`src/rtl/intr_ctrl.sv`:
```
`default_nettype none
// +----------------------------------------------------------------------------+
// | Module   : intr_ctrl                                                       |
// | Brief    : Nesting priority interrupt controller. It has an edge-latched    |
// |            pending set, an enable mask and an in-service LIFO stack.        |
// |            Optional INTR_SYNC_EN adds a two-flop input synchronizer.       |
// | Revision : 1.0 - initial release                                           |
// +----------------------------------------------------------------------------+
module intr_ctrl #(
  parameter int unsigned N_SRC      = 8,
  parameter int unsigned ADDR_W     = 10,
  parameter int unsigned VEC_BASE   = 'h010,
  parameter int unsigned VEC_STRIDE = 4,
  parameter int unsigned NEST_DEPTH = 4
) (
  input  logic                     clk,
  input  logic                     reset,
  input  logic [N_SRC-1:0]         irq_in,
  input  logic                     mask_we,
  input  logic [N_SRC-1:0]         mask_din,
  output logic [N_SRC-1:0]         mask_q,
  output logic                     int_req,
  output logic [$clog2(N_SRC)-1:0] int_id,
  output logic [ADDR_W-1:0]        int_vec,
  input  logic                     int_ack,
  input  logic                     int_ret,
  output logic [N_SRC-1:0]         pending_q,
  output logic [3:0]               nest_level,
  output logic                     err
);

  localparam int unsigned c_ID_W   = $clog2(N_SRC);
  localparam int unsigned c_PTR_W  = (NEST_DEPTH > 1) ? $clog2(NEST_DEPTH) : 1;
  localparam int unsigned c_STK_SZ = 1 << c_PTR_W;
  localparam logic [3:0]  c_DEPTH  = 4'(NEST_DEPTH);

  logic [N_SRC-1:0]  w_irq;
  logic [N_SRC-1:0]  r_irq_prev;
  logic [N_SRC-1:0]  r_pending;
  logic [N_SRC-1:0]  r_mask;
  logic [c_ID_W-1:0] r_stack [c_STK_SZ];
  logic [3:0]        r_level;
  logic              r_err;

  logic [N_SRC-1:0]   w_edge;
  logic [N_SRC-1:0]   w_ack_clr;
  logic [c_ID_W-1:0]  w_cand;
  logic               w_cand_vld;
  logic [c_ID_W-1:0]  w_top;
  logic [c_PTR_W-1:0] w_top_ptr;
  logic [c_PTR_W-1:0] w_push_ptr;
  logic               w_eligible;

`ifdef INTR_SYNC_EN
  logic [N_SRC-1:0] r_sync1;
  logic [N_SRC-1:0] r_sync2;

  always_ff @(posedge clk or posedge reset) begin
    if (reset) begin
      r_sync1 <= '0;
      r_sync2 <= '0;
    end else begin
      r_sync1 <= irq_in;
      r_sync2 <= r_sync1;
    end
  end

  assign w_irq = r_sync2;
`else
  assign w_irq = irq_in;
`endif

  assign w_edge = w_irq & ~r_irq_prev;

  // Lowest index wins, so scan downwards and let later hits override.
  always_comb begin
    w_cand     = '0;
    w_cand_vld = 1'b0;
    for (int i = N_SRC - 1; i >= 0; i--) begin
      if (r_pending[i] && r_mask[i]) begin
        w_cand     = c_ID_W'(i);
        w_cand_vld = 1'b1;
      end
    end
  end

  assign w_top_ptr  = c_PTR_W'(r_level - 4'd1);
  assign w_push_ptr = r_level[c_PTR_W-1:0];
  assign w_top      = r_stack[w_top_ptr];
  assign w_eligible = w_cand_vld && (r_level != c_DEPTH) &&
                      ((r_level == 4'd0) || (w_cand < w_top));

  assign int_req    = w_eligible;
  assign int_id     = w_eligible ? w_cand : '0;
  assign int_vec    = ADDR_W'(VEC_BASE) + ADDR_W'(VEC_STRIDE) * ADDR_W'(int_id);
  assign w_ack_clr  = (int_ack && int_req) ? (N_SRC'(1) << int_id) : '0;

  assign mask_q     = r_mask;
  assign pending_q  = r_pending;
  assign nest_level = r_level;
  assign err        = r_err;

  always_ff @(posedge clk or posedge reset) begin
    if (reset) begin
      r_irq_prev <= '0;
      r_pending  <= '0;
      r_mask     <= '1;
      r_level    <= '0;
      r_err      <= 1'b0;
      for (int i = 0; i < c_STK_SZ; i++) begin
        r_stack[i] <= '0;
      end
    end else begin
      r_irq_prev <= w_irq;
      // A fresh edge in the ack cycle outranks the clear.
      r_pending  <= (r_pending & ~w_ack_clr) | w_edge;
      if (mask_we) begin
        r_mask <= mask_din;
      end
      if (int_ack) begin
        if (int_req) begin
          r_stack[w_push_ptr] <= int_id;
          r_level             <= r_level + 4'd1;
        end else begin
          r_err <= 1'b1;
        end
        if (int_ret) begin
          r_err <= 1'b1;
        end
      end else if (int_ret) begin
        if (r_level == 4'd0) begin
          r_err <= 1'b1;
        end else begin
          r_level <= r_level - 4'd1;
        end
      end
    end
  end

endmodule
`default_nettype wire
```
`config.mk`:
```
export PLATFORM = asap7
export DESIGN_NAME = intr_ctrl
export DESIGN_NICKNAME = d
export VERILOG_FILES = /design/src/rtl/intr_ctrl.sv
export SDC_FILE = /design/constraint.sdc
export NUM_CORES = 1
export LEC_CHECK = 0
export BUFFER_PORTS_ARGS = -buffer_cell BUFx2_ASAP7_75t_R
export CORE_AREA = 1.2 1.2 7.4 13.7
export CORNER = TC
export DETAILED_ROUTE_END_ITERATION = 12
export DIE_AREA = 0 0 8.6 14.9
export PLACE_DENSITY = 0.73
export SYNTH_ARGS = -nofsm -noshare
export SYNTH_HDL_FRONTEND = slang
export SYNTH_SLANG_ARGS = --single-unit
```
`constraint.sdc`:
```
# times in ps, capacitances in fF
create_clock -name clk -period 444 [get_ports clk]
set_input_delay 66.6 -clock clk [delete_from_list [all_inputs] [get_ports clk]]
set_output_delay 66.6 -clock clk [all_outputs]
set_load 5 [all_outputs]
```
=== Word level (Yosys, flattened, before mapping) ===
Cells that the tools add are included.

* Add/sub/neg operators: 3
* $lt $le $gt $ge: 4
* Eq/ne operators: 4
* Shift-type cells: 1
* Mux-type cells: 33
* Bitwise gates (word level): 7
* Reduce and logical (&&, ||, !) cells: 19

{| class="wikitable"
|+ Operators by type and width
! kind !! number
|-
| 3-bit two-way mux || 12
|-
| 8-bit bitwise AND || 2
|-
| 4-bit two-way mux || 4
|-
| 8-bit inverter || 2
|-
| 1-bit two-way mux || 13
|-
| 12-bit bitwise mux || 1
|-
| 1-bit logical AND || 12
|-
| 8-bit two-way mux || 1
|-
| 8-bit OR || 1
|-
| 1-bit by 3-bit left shift with 8-bit output, first input constant || 1
|-
| 5-bit by 5-bit adder with 6-bit output, first input constant || 1
|-
| 3-bit binary-select mux with 2-bit select || 1
|-
| 3-bit demux with 2-bit select || 1
|-
| 3-bit >= comparator, second input constant || 2
|-
| 2-bit inverter with 3-bit output || 2
|-
| 3-bit AND reduction || 2
|-
| 4-bit by 1-bit adder with 4-bit output, second input constant || 1
|-
| 4-bit logical NOT || 1
|-
| 2-bit inequality test, second input constant || 2
|-
| 4-bit by 3-bit inequality test with 1-bit output, second input constant || 1
|-
| 2-bit nonzero test || 2
|-
| 4-bit by 1-bit subtractor with 4-bit output, second input constant || 1
|-
| 3-bit by 1-bit less-than comparator with 1-bit output, second input constant || 1
|-
| 3-bit less-than comparator || 1
|-
| other kinds (3) || 3
|}

* Flip-flop bits (word level): 41
* Input port bits: 21
* Word-level logic and storage cells: 80

=== Longest topological paths before layout ===
Gate-level depths: netlist of the first run.

* Depth in word-level cells: 18
* Gate-level depth with buffers: 12
* Mapped depth without buffers: 8

=== Least setup slack after synthesis of the first run ===
OpenSTA, ideal clock, no wires.

* Kind: register to output
* Start point: reg r_level[0] (netlist: nest_level[0])
* End point: out int_vec[5]
* Arrival: 391.8 ps
* Slack: -14.4 ps
* Cell stages (with the launch flop): 12
* Path buffers: 3
* Cell sequence: DFFASRHQNx1 -> BUFx12f -> INVx8 -> OA211x2 -> BUFx6f -> OA211x2 -> OA211x2 -> OR3x1 -> AO21x2 -> OR2x4 -> INVx1 -> BUFx2

* Word-level cells in the longest chain between the ends: 10

{| class="wikitable"
|+ Ends and longest elaborated chain
! item !! line !! RTL
|-
| start: declaration || 42 || <nowiki>logic [3:0] r_level;</nowiki>
|-
| start signal: assignment || 123 || <nowiki>r_level <= r_level + 4'd1;</nowiki>
|-
| start signal: assignment || 134 || <nowiki>r_level <= r_level - 4'd1;</nowiki>
|-
| 4-bit by 1-bit subtractor with 4-bit output || -- ||
|-
| 2-bit inverter with 3-bit output (implied by the code) || 89 || <nowiki>assign w_top = r_stack[w_top_ptr];</nowiki>
|-
| 3-bit binary-select mux with 2-bit select || 89 ||
|-
| 3-bit two-way mux (implied by the code) (2 in series) || 89 ||
|-
| 3-bit less-than comparator || 91 || <nowiki>((r_level == 4'd0) || (w_cand < w_top));</nowiki>
|-
| 1-bit logical OR || 91 ||
|-
| 1-bit logical AND (*) || 90 || <nowiki>assign w_eligible = w_cand_vld && (r_level != c_DEPTH) &&</nowiki>
|-
| 3-bit two-way mux (*) || 94 || <nowiki>assign int_id = w_eligible ? w_cand : '0;</nowiki>
|-
| via int_id[2] || 23 || <nowiki>output logic [$clog2(N_SRC)-1:0] int_id,</nowiki>
|-
| 5-bit by 5-bit adder with 6-bit output (*) || 95 || <nowiki>assign int_vec = ADDR_W'(VEC_BASE) + ADDR_W'(VEC_STRIDE) * ADDR_W'(int_id);</nowiki>
|-
| end: declaration || 24 || <nowiki>output logic [ADDR_W-1:0] int_vec,</nowiki>
|}

Mark *: on every way through the listed nets, which the timed path passes. The rest lies on a longest branch. The select of a mux whose other input is x is not followed.

=== Worst setup path in the final report of the first run ===
* Start point: reg r_level[0] (netlist: nest_level[0])
* End point: out int_vec[2]

* Word-level cells in the longest chain between the ends: 10

{| class="wikitable"
|+ Ends and longest elaborated chain
! item !! line
|-
| 4-bit by 1-bit subtractor with 4-bit output || --
|-
| 2-bit inverter with 3-bit output (implied by the code) || 89
|-
| 3-bit binary-select mux with 2-bit select || 89
|-
| 3-bit two-way mux (implied by the code) (2 in series) || 89
|-
| 3-bit less-than comparator || 91
|-
| 1-bit logical OR || 91
|-
| 1-bit logical AND (*) || 90
|-
| 3-bit two-way mux (*) || 94
|-
| 5-bit by 5-bit adder with 6-bit output (*) || 95
|}

Every way passes the cells marked *; elsewhere a longest branch is shown, timed or not. The select of a mux whose other input is x is not followed.

==> results of run 1 <==
## timing repair
item / in CTS / in global routing
pin swaps: 6 / 7
resized for setup: 22 / 10
hold buffers: 0 / 0
setup buffers: 12 / 4
endpoints found under the setup margin: 8 / 8
## cells by family after synthesis
group,count (synthesis),synth area share (%)
and+or+nand+nor,91,24.0
AOI/OAI and AO/OA,68,21.6
buffers and inverters,64,11.4
DFF,41,41.9
xor gates and xnor gates,2,0.864
other,2,0.236
## state kept, by name, summed over array words and instances (netlist names)
signal / cells
nest_level: 4
pending_q: 8
err: 1
r_stack: 12
mask_q: 8
r_irq_prev: 8
## area by class of cell
type | count | area, µm²
clock buffers | 7 | 0.758
fillers | 444 | 28.1
inverters | 43 | 2.06
multi-input cells | 161 | 17.5
flip-flops and latches | 41 | 15.5
well taps | 90 | 2.62
tie cells | 47 | 2.06
repair buffers | 70 | 6.23
## power breakdown
group	switching (mW)	total (mW)	internal, mW
sequential	0.0254	0.158	0.133
clock	0.0340	0.0641	0.0302
combinational	0.254	0.465	0.211
## per-layer routing
metal	track usage [%]	share of wire, %
M2	12.6	28
M3	19.9	60
M4	2.29	6.4
M5	3.39	4.7
M6	0	0
M7	0	0
## through the flow
| stage | TNS [ps] | setup WS (ps) |
|---|---|---|
| 2_1_floorplan | 0 | 1.29 |
| 3_3_place_gp | 0 | 20.1 |
| 3_5_place_dp | 0 | 18.7 |
| 4_1_cts | -130 | -21.1 |
| 5_1_grt | -203 | -28.0 |
| 6_report | -144 | -20.9 |
## cell usage in the layout (no fill, tap or decap), types with 7 or more instances in the layout
cell type / count
DFFASRHQNx1_ASAP7_75t_R: 41
NAND2x1_ASAP7_75t_R: 26
INVx1_ASAP7_75t_R: 40
OA21x2_ASAP7_75t_R: 20
BUFx6f_ASAP7_75t_R: 12
BUFx2_ASAP7_75t_R: 42
OR4x1_ASAP7_75t_R: 12
OA211x2_ASAP7_75t_R: 9
OR3x1_ASAP7_75t_R: 18
AND2x2_ASAP7_75t_R: 7
BUFx3_ASAP7_75t_R: 17
TIEHIx1_ASAP7_75t_R: 41
OAI21x1_ASAP7_75t_R: 13
## worst max path at each step
stage / startpoint / endpoint / slack [ps] / cells past startpoint
floorplan: nest_level[0]$_DFFE_PP0P_ / int_vec[5] / 1 / 11
global placement: nest_level[0]$_DFFE_PP0P_ / int_id[2] / 20 / 8
detailed placement: nest_level[0]$_DFFE_PP0P_ / int_vec[5] / 19 / 8
CTS: nest_level[0]$_DFFE_PP0P_ / int_id[0] / -21 / 10
global route: nest_level[0]$_DFFE_PP0P_ / int_id[0] / -28 / 11
finish: nest_level[0]$_DFFE_PP0P_ / int_vec[2] / -21 / 10
==> summary.txt, run 1 <==
Status
  • Run status: finished, violations left
  • Violated checks: setup timing

CTS
  • Clock latency at the later pin of the worst-skew pair: 57 ps
  • Clock buffers created by TritonCTS: 5
  • Root buffer cell: BUFx4_ASAP7_75t_R
  • TritonCTS clock tree: built
  • Number of sinks on the clock net: 41
  • Longest Clk Path Bufs: 2
  • Max H-tree Level: 2
  • Clock slew at reported path FFs: 24 ps

Placement
  • Number of port buffers: 49
  • DP HPWL: 656 µm
  • Post-placement cell count: 436
  • Placed Area: 43.6 µm²
  • Gpl congestion: 0.541

Critical path
  • Highest-delay cell along the critical path: DFFASRHQNx1_ASAP7_75t_R
  • Worst flop-to-flop path startpoint: nest_level[0]$_DFFE_PP0P_
  • Buffers and inverters on the worst path: 4
  • Number of cells traversed by the worst register-to-register path: 10
  • Kind of start point of the critical path: flip-flop
  • Setup CP Type: reg2out
  • CP max stage delay: 68 ps
  • Critical-path maximum fanout: 6
  • Kind of end point of the critical path: primary output
  • Minimum setup slack among reg-to-reg paths: 41 ps
  • Chain of cells forming the critical path: BUFx3 > INVx8 > OA211x2 > OA211x2 > OA211x2 > OR3x1 > AO21x2 > BUFx6f > NOR2x2 > BUFx6f
  • RR Endpoint: r_stack[6]$_DFFE_PP0P_
  • Critical path data required time: 377 ps
  • Worst endpoint data arrival time: 398 ps
  • Most used cell along the critical path: OA211x2_ASAP7_75t_R
  • Family with the most delay on the worst path: compound AO/OA/AOI/OAI gates

Hold path
  • Worst min path class: in2reg
  • Hold Startpoint: irq_in[7]
  • Endpoint of the worst hold path: r_irq_prev[7]$_DFF_PP0_
  • Number of instances on the worst hold path: 1

Die
  • Die Wd: 8.60 µm
  • Std-Cell Core Area: 74.8 µm²
  • Total die area: 128 µm²
  • Die height: 14.9 µm
  • Top-level I/O count: 56
  • Starting Density: 49.6%
  • Number of rows in the core area: 45

Synth
  • Cell taking the most area after synthesis: DFFASRHQNx1_ASAP7_75t_R
  • FF+latch count, synth: 41
  • Ranking of synthesized cells by area: DFFASRHQNx1_ASAP7_75t_R (42%), NAND2x1_ASAP7_75t_R (6.1%), OA21x2_ASAP7_75t_R (5.5%)
  • Mapped Cells: 268
  • Per-instance average area after synthesis: 0.139 µm²
  • Unique cell type count in the Yosys netlist: 38
  • Sequential share of the synthesized area: 41.9%
  • Fraction of registers with async set or reset after synthesis: 100%
  • Cell with the most instances after synthesis: INVx1_ASAP7_75t_R
  • Warnings, synthesis: 1
  • Area share of the leading cell type in the synthesized netlist: 41.9%
  • Most used flip-flop cell after synthesis: DFFASRHQNx1_ASAP7_75t_R
  • Area of the mapped netlist: 37.1 µm²
  • Ranking of synthesized cells by instance count: INVx1_ASAP7_75t_R (42), DFFASRHQNx1_ASAP7_75t_R (41), NAND2x1_ASAP7_75t_R (26)

STA
  • Count of pins over their slew limit: 0
  • Setup repair after global routing missed its margin: true
  • Min cycle time layout: 465 ps
  • Maximum operating frequency: 2.15 GHz
  • Final clock skew: 4.02 ps
  • Final number of hold-violating endpoints: 0
  • Number of failing setup endpoints in the final timing report: 8
  • Minimum setup slack in the final design: -20.9 ps
  • Max transition margin: 35.7%
  • Worst hold margin: 10.1 ps
  • Slew @ Worst Pin: 206 ps
  • Final clock period utilization by the worst path: 105%

Cells and area
  • Share of post-route cells with drive strength above 1: 37.9%
  • P&R area growth vs syn: 25.8%
  • Util after Layout: 62.5%
  • Count of nets after finishing: 390
  • Antenna Cells: 0
  • Cell area after layout: 46.7 µm²
  • Post-Layout Cell Count: 459

GRT
  • Total global-route track usage: 8.01%
  • Congestion Overflow GR: 0
  • Vias in the first global route: 2,747
  • Largest net degree at the start of global routing: 23
  • First-pass GRT wire length: 1310 µm

Power
  • Power Total: 0.688 mW
  • Highest ir drop seen on vdd: 3680 µV
  • P per Cell Area: 14,700 nW/µm²
  • Total leakage power: 33.6 nW

Routing
  • Wire length per cell after detailed routing: 1.80 µm
  • Initial DRC Count: 34
  • DR vias: 2,792
  • # DRC: 0
  • M3 routed wirelength: 496 µm
  • Aggregate routed wire length: 824 µm
  • Number of search-and-repair iterations in the first detailed-routing pass: 2
  • Routed length on M2: 234 µm
  • Number of antenna-violating nets in the routed design: 0
  • Routed wire length on M4: 53 µm
  • Number of vias per cell after detailed routing: 6.08

Flow run
  • Number of maximum-capacitance violations: 0
Power figures use the tool's default switching activity.
==> inputs of run 2 (changes only) <==
--- a/config.mk
+++ b/config.mk
@@ -11,5 +11,5 @@
 export DETAILED_ROUTE_END_ITERATION = 12
 export DIE_AREA = 0 0 8.6 14.9
-export PLACE_DENSITY = 0.73
+export PLACE_DENSITY = 0.76
 export SYNTH_ARGS = -nofsm -noshare
 export SYNTH_HDL_FRONTEND = slang
==> constraint.sdc (replaced) <==
# times in ps, capacitances in fF
create_clock -name clk -period 420 [get_ports clk]
set_input_delay 63 -clock clk [delete_from_list [all_inputs] [get_ports clk]]
set_output_delay 63 -clock clk [all_outputs]
set_load 10 [all_outputs]
==> summary.txt, run 2 (synthesis gave the netlist of run 1 again) <==
Status
  • Run status: finished, violations left
  • Violated checks: setup timing

Routing
  • Wire length per cell after detailed routing: 1.81 µm
  • DR vias: 2,731
  • Aggregate routed wire length: 820 µm
  • Number of search-and-repair iterations in the first detailed-routing pass: 4
  • # DRC: 0
  • Initial DRC Count: 45
  • Number of vias per cell after detailed routing: 6.04
  • Number of antenna-violating nets in the routed design: 0

STA
  • Number of failing setup endpoints in the final timing report: 8
  • Max transition margin: 30.5%
  • Count of pins over their slew limit: 0
  • Slew @ Worst Pin: 223 ps
  • Final clock period utilization by the worst path: 109%
  • Setup repair after global routing missed its margin: true
  • Minimum setup slack in the final design: -39.8 ps
  • Worst hold margin: 7.83 ps
  • Maximum operating frequency: 2.17 GHz
  • Min cycle time layout: 460 ps
  • Final number of hold-violating endpoints: 0
  • Final clock skew: 3.99 ps

Critical path
  • CP max stage delay: 61 ps
  • Worst endpoint data arrival time: 397 ps
  • Setup CP Type: reg2out
  • Critical-path maximum fanout: 13
  • Family with the most delay on the worst path: compound AO/OA/AOI/OAI gates
  • Buffers and inverters on the worst path: 3
  • Highest-delay cell along the critical path: DFFASRHQNx1_ASAP7_75t_R
  • Kind of start point of the critical path: flip-flop
  • Kind of end point of the critical path: primary output
  • Chain of cells forming the critical path: BUFx6f > NAND2x1 > OA211x2 > OA211x2 > OA211x2 > OR3x1 > AO21x2 > BUFx6f > NOR2x2 > BUFx6f
  • Critical path data required time: 357 ps

GRT
  • First-pass GRT wire length: 1320 µm
  • Congestion Overflow GR: 0
  • Vias in the first global route: 2,758
  • Total global-route track usage: 8.13%
  • Largest net degree at the start of global routing: 25

Placement
  • Gpl congestion: 0.550
  • DP HPWL: 678 µm
  • Post-placement cell count: 439
  • Number of port buffers: 49

Cells and area
  • P&R area growth vs syn: 24.0%
  • Register bank with the most flops: r_stack
  • Antenna Cells: 0
  • Commonest non-fill, non-tap cells in the layout: INVx1_ASAP7_75t_R (41), DFFASRHQNx1_ASAP7_75t_R (41), TIEHIx1_ASAP7_75t_R (41), BUFx2_ASAP7_75t_R (41), NAND2x1_ASAP7_75t_R (26)
  • Post-Layout Cell Count: 452
  • Count of nets after finishing: 384
  • Number of flip-flops in the largest register: 12
  • Share of post-route cells with drive strength above 1: 36.5%

Power
  • P per Cell Area: 16,400 nW/µm²
  • Highest ir drop seen on vdd: 4170 µV
  • Total leakage power: 32.4 nW

CTS
  • TritonCTS clock tree: built
  • Longest Clk Path Bufs: 2
  • Clock buffers created by TritonCTS: 5
  • Max H-tree Level: 2
  • Clock latency at the later pin of the worst-skew pair: 56 ps
  • Clock slew at reported path FFs: 22 ps
  • Number of sinks on the clock net: 41
  • Root buffer cell: BUFx4_ASAP7_75t_R

Die
  • Std-Cell Core Area: 74.8 µm²
  • Starting Density: 49.6%
  • Die height: 14.9 µm
  • Die Wd: 8.60 µm
  • Total die area: 128 µm²
  • Number of rows in the core area: 45
  • Top-level I/O count: 56

Hold path
  • Worst min path class: in2reg

Flow run
  • Number of maximum-capacitance violations: 0
==> run 2: path summary, 6_finish.rpt <==
| kind | startpoint | end | slack [ps] | depth (start not counted) |
|---|---|---|---|---|
| max | nest_level[1]$_DFFE_PP0P_ | int_vec[3] | -40 | 10 |
| min | irq_in[7] | r_irq_prev[7]$_DFF_PP0_ | 8 | 1 |
| max reg2reg | nest_level[0]$_DFFE_PP0P_ | r_stack[6]$_DFFE_PP0P_ | 35 | 10 |
| min reg2reg | r_stack[4]$_DFFE_PP0P_ | r_stack[4]$_DFFE_PP0P_ | 56 | 1 |
| max in group asynchronous | reset | nest_level[1]$_DFFE_PP0P_ | 252 | 3 |
| min in group asynchronous | reset | pending_q[6]$_DFF_PP0_ | 52 | 2 |
==> run 2: area by class of cell <==
cell class	instances	area, µm²
inverters	43	2.08
fillers	397	28.8
tie cells	47	2.06
well taps	90	2.62
flip-flops and latches	41	15.5
multi-input cells	161	17.5
clock buffers	6	0.714
repair buffers	64	5.55
==> run 2: where the power goes <==
group	total [mW]	switching, mW	internal, mW	leakage, nW
Sequential	0.167	0.0262	0.141	7.37
Clock	0.0665	0.0348	0.0316	0.904
Combinational	0.521	0.317	0.205	24.1
==> run 2: repair_timing <==
| action | in CTS | in global routing |
|---|---|---|
| cloned | 0 | 0 |
| resized for setup | 21 | 0 |
| hold endpoints to repair | 0 | 0 |
| pin swaps | 2 | 2 |
| hold buffers | 0 | 0 |
| setup buffers | 5 | 2 |
| setup endpoints to repair | 8 | 8 |
==> run 2: layer usage <==
layer  part of all wire [%]  global-route usage (%)  vias to the layer above  wire length, µm
M5                      5.2                    3.29                        0               43
M3                       61                    20.7                      156              500
M4                      6.8                    2.33                       52               56
M7                        0                       0                        -                0
M2                       27                    12.4                     1476              219
M6                        0                       0                        0                0
M1                        -                       -                     1047                -
==> run 2: per-stage QoR <==
stage	util (%)	cell area, µm²	TNS, ps	worst slack (ps)	total power, mW
after global placement	59.1	44.2	0	6.68	0.647
after global routing	61.5	46.0	-369	-47.7	0.778
after detailed placement	59.1	44.2	0	3.66	0.651
final	61.5	46.0	-304	-39.8	0.755
after CTS	61.3	45.9	-312	-41.0	0.749
after floorplan	-	39.5	-42.9	-15.5	0.621
==> inputs of run 3 (changes only) <==
- PLACE_DENSITY: 0.76 -> 0.73
- clock period: 420 -> 450 ps (I/O delays scaled with it)
==> summary.txt, run 3 (synthesis gave the netlist of run 1 again) <==
Status
  • Run status: finished, violations left
  • Violated checks: setup timing

Cells and area
  • Multi-input combinational cell area: 17.5 µm²
  • Leading cell type in the layout, fill and taps excluded: BUFx2_ASAP7_75t_R
  • P&R area growth vs syn: 25.8%
  • Register bank with the most flops: r_stack
  • Commonest non-fill, non-tap cells in the layout: BUFx2_ASAP7_75t_R (42), INVx1_ASAP7_75t_R (41), DFFASRHQNx1_ASAP7_75t_R (41), TIEHIx1_ASAP7_75t_R (41), NAND2x1_ASAP7_75t_R (25)
  • Antenna Cells: 0
  • Combined flip-flop and latch cell area: 15.5 µm²
  • Count of filler cells inserted in the layout: 410
  • Share of post-route cells with drive strength above 1: 37.4%
  • Count of nets after finishing: 386
  • Number of flip-flops in the largest register: 12

Routing
  • Number of vias per cell after detailed routing: 6.17
  • # DRC: 0
  • Initial DRC Count: 48
  • DR vias: 2,815
  • Wire length per cell after detailed routing: 1.78 µm
  • Number of antenna-violating nets in the routed design: 0
  • Aggregate routed wire length: 810 µm
  • Number of search-and-repair iterations in the first detailed-routing pass: 4

GRT
  • First-pass GRT wire length: 1280 µm
  • Total global-route track usage: 7.85%
  • Vias in the first global route: 2,727
  • Largest net degree at the start of global routing: 23
  • Congestion Overflow GR: 0

Critical path
  • Setup CP Type: reg2out
  • Kind of end point of the critical path: primary output
  • Minimum setup slack among reg-to-reg paths: 50 ps
  • Kind of start point of the critical path: flip-flop
  • Critical path data required time: 383 ps
  • Critical-path maximum fanout: 6
  • Worst endpoint data arrival time: 405 ps

CTS
  • Clock slew at reported path FFs: 28 ps
  • Clock latency at the later pin of the worst-skew pair: 59 ps
  • Longest Clk Path Bufs: 2
  • Max H-tree Level: 2
  • Number of sinks on the clock net: 41
  • Post-CTS Hold Fix Bufs: 0
  • TritonCTS clock tree: built
  • Clock buffers created by TritonCTS: 5
  • Root buffer cell: BUFx4_ASAP7_75t_R

STA
  • Worst hold margin: 6.44 ps
  • Min cycle time layout: 472 ps
  • Maximum operating frequency: 2.12 GHz
  • Number of failing setup endpoints in the final timing report: 8
  • Final number of hold-violating endpoints: 0
  • Minimum setup slack in the final design: -22.1 ps
  • Max transition margin: 37.0%
  • Final clock period utilization by the worst path: 105%
  • Slew @ Worst Pin: 202 ps
  • Setup TNS: -150 ps
  • Count of pins over their slew limit: 0
  • Setup repair after global routing missed its margin: true
  • Final clock skew: 4.94 ps

Die
  • Starting Density: 49.6%
  • Die height: 14.9 µm
  • Number of rows in the core area: 45
  • Std-Cell Core Area: 74.8 µm²
  • Top-level I/O count: 56
  • Die Wd: 8.60 µm
  • Total die area: 128 µm²

Power
  • Power Total: 0.718 mW
  • Total leakage power: 34.2 nW
  • P per Cell Area: 15,400 nW/µm²
  • Highest ir drop seen on vdd: 3960 µV

Placement
  • DP HPWL: 641 µm
  • Place WS: 15.4 ps
  • Gpl congestion: 0.510
  • Number of port buffers: 49

Flow run
  • Number of maximum-capacitance violations: 0

Hold path
  • Worst min path class: in2reg
==> run 3: path summary, 6_finish.rpt <==
check                                          start                         to  depth (start not counted)
setup / recovery           nest_level[1]$_DFFE_PP0P_                 int_vec[3]                         10
hold / removal                             irq_in[6]    r_irq_prev[6]$_DFF_PP0_                          1
setup reg to reg           nest_level[1]$_DFFE_PP0P_  nest_level[0]$_DFFE_PP0P_                         10
hold reg to reg               r_stack[8]$_DFFE_PP0P_     r_stack[8]$_DFFE_PP0P_                          1
max in group asynchronous                      reset     r_stack[0]$_DFFE_PP0P_                          3
min in group asynchronous                      reset     pending_q[5]$_DFF_PP0_                          2
==> run 3: stage by stage <==
step	util, %	instance area [µm²]	instances
2_1_floorplan	-	39.4	313
3_5_place_dp	58.6	43.8	437
4_1_cts	62.2	46.5	456
5_1_grt	62.5	46.7	456
3_3_place_gp	58.6	43.8	437
6_report	62.5	46.7	456
==> run 3: metal layers <==
layer  routed length, µm  track usage [%]  up-vias
M7                     0                0        -
M6                     0                0        0
M5                    39             3.42        0
M4                    58             2.26       43
M3                   482             19.4      169
M2                   229             12.4     1550
M1                     -                -     1053
==> run 3: final cells by class <==
class	count	area share, %
Sequential cell	41	33.3
Tap cell	90	5.62
Timing Repair Buffer	66	13.2
Tie cell	47	4.40
Clock buffer	5	1.09
Clock inverter	3	0.562
Inverter	43	4.37
Multi-Input combinational cell	161	37.5
==> run 3: critical path, cell delays in order (launching register included) <==
cell,delay (ps)
DFFASRHQNx1_ASAP7_75t_R,69
BUFx6f_ASAP7_75t_R,26
NAND2x1_ASAP7_75t_R,10
OA211x2_ASAP7_75t_R,45
OA211x2_ASAP7_75t_R,36
OA211x2_ASAP7_75t_R,34
OR3x1_ASAP7_75t_R,29
AO21x2_ASAP7_75t_R,30
BUFx6f_ASAP7_75t_R,22
NOR2x2_ASAP7_75t_R,14
BUFx6f_ASAP7_75t_R,27
==> run 3: what timing repair did <==
action,in CTS,in global routing
cloned,1,0
gates resized for setup,29,3
setup endpoints to repair,8,8
pin swaps,7,5
setup buffers,10,0
==> run 3: where the power goes <==
group / switching [mW] / total, mW / internal, mW
Clock: 0.0395 / 0.0631 / 0.0236
Combinational: 0.298 / 0.499 / 0.201
Sequential: 0.0246 / 0.156 / 0.131
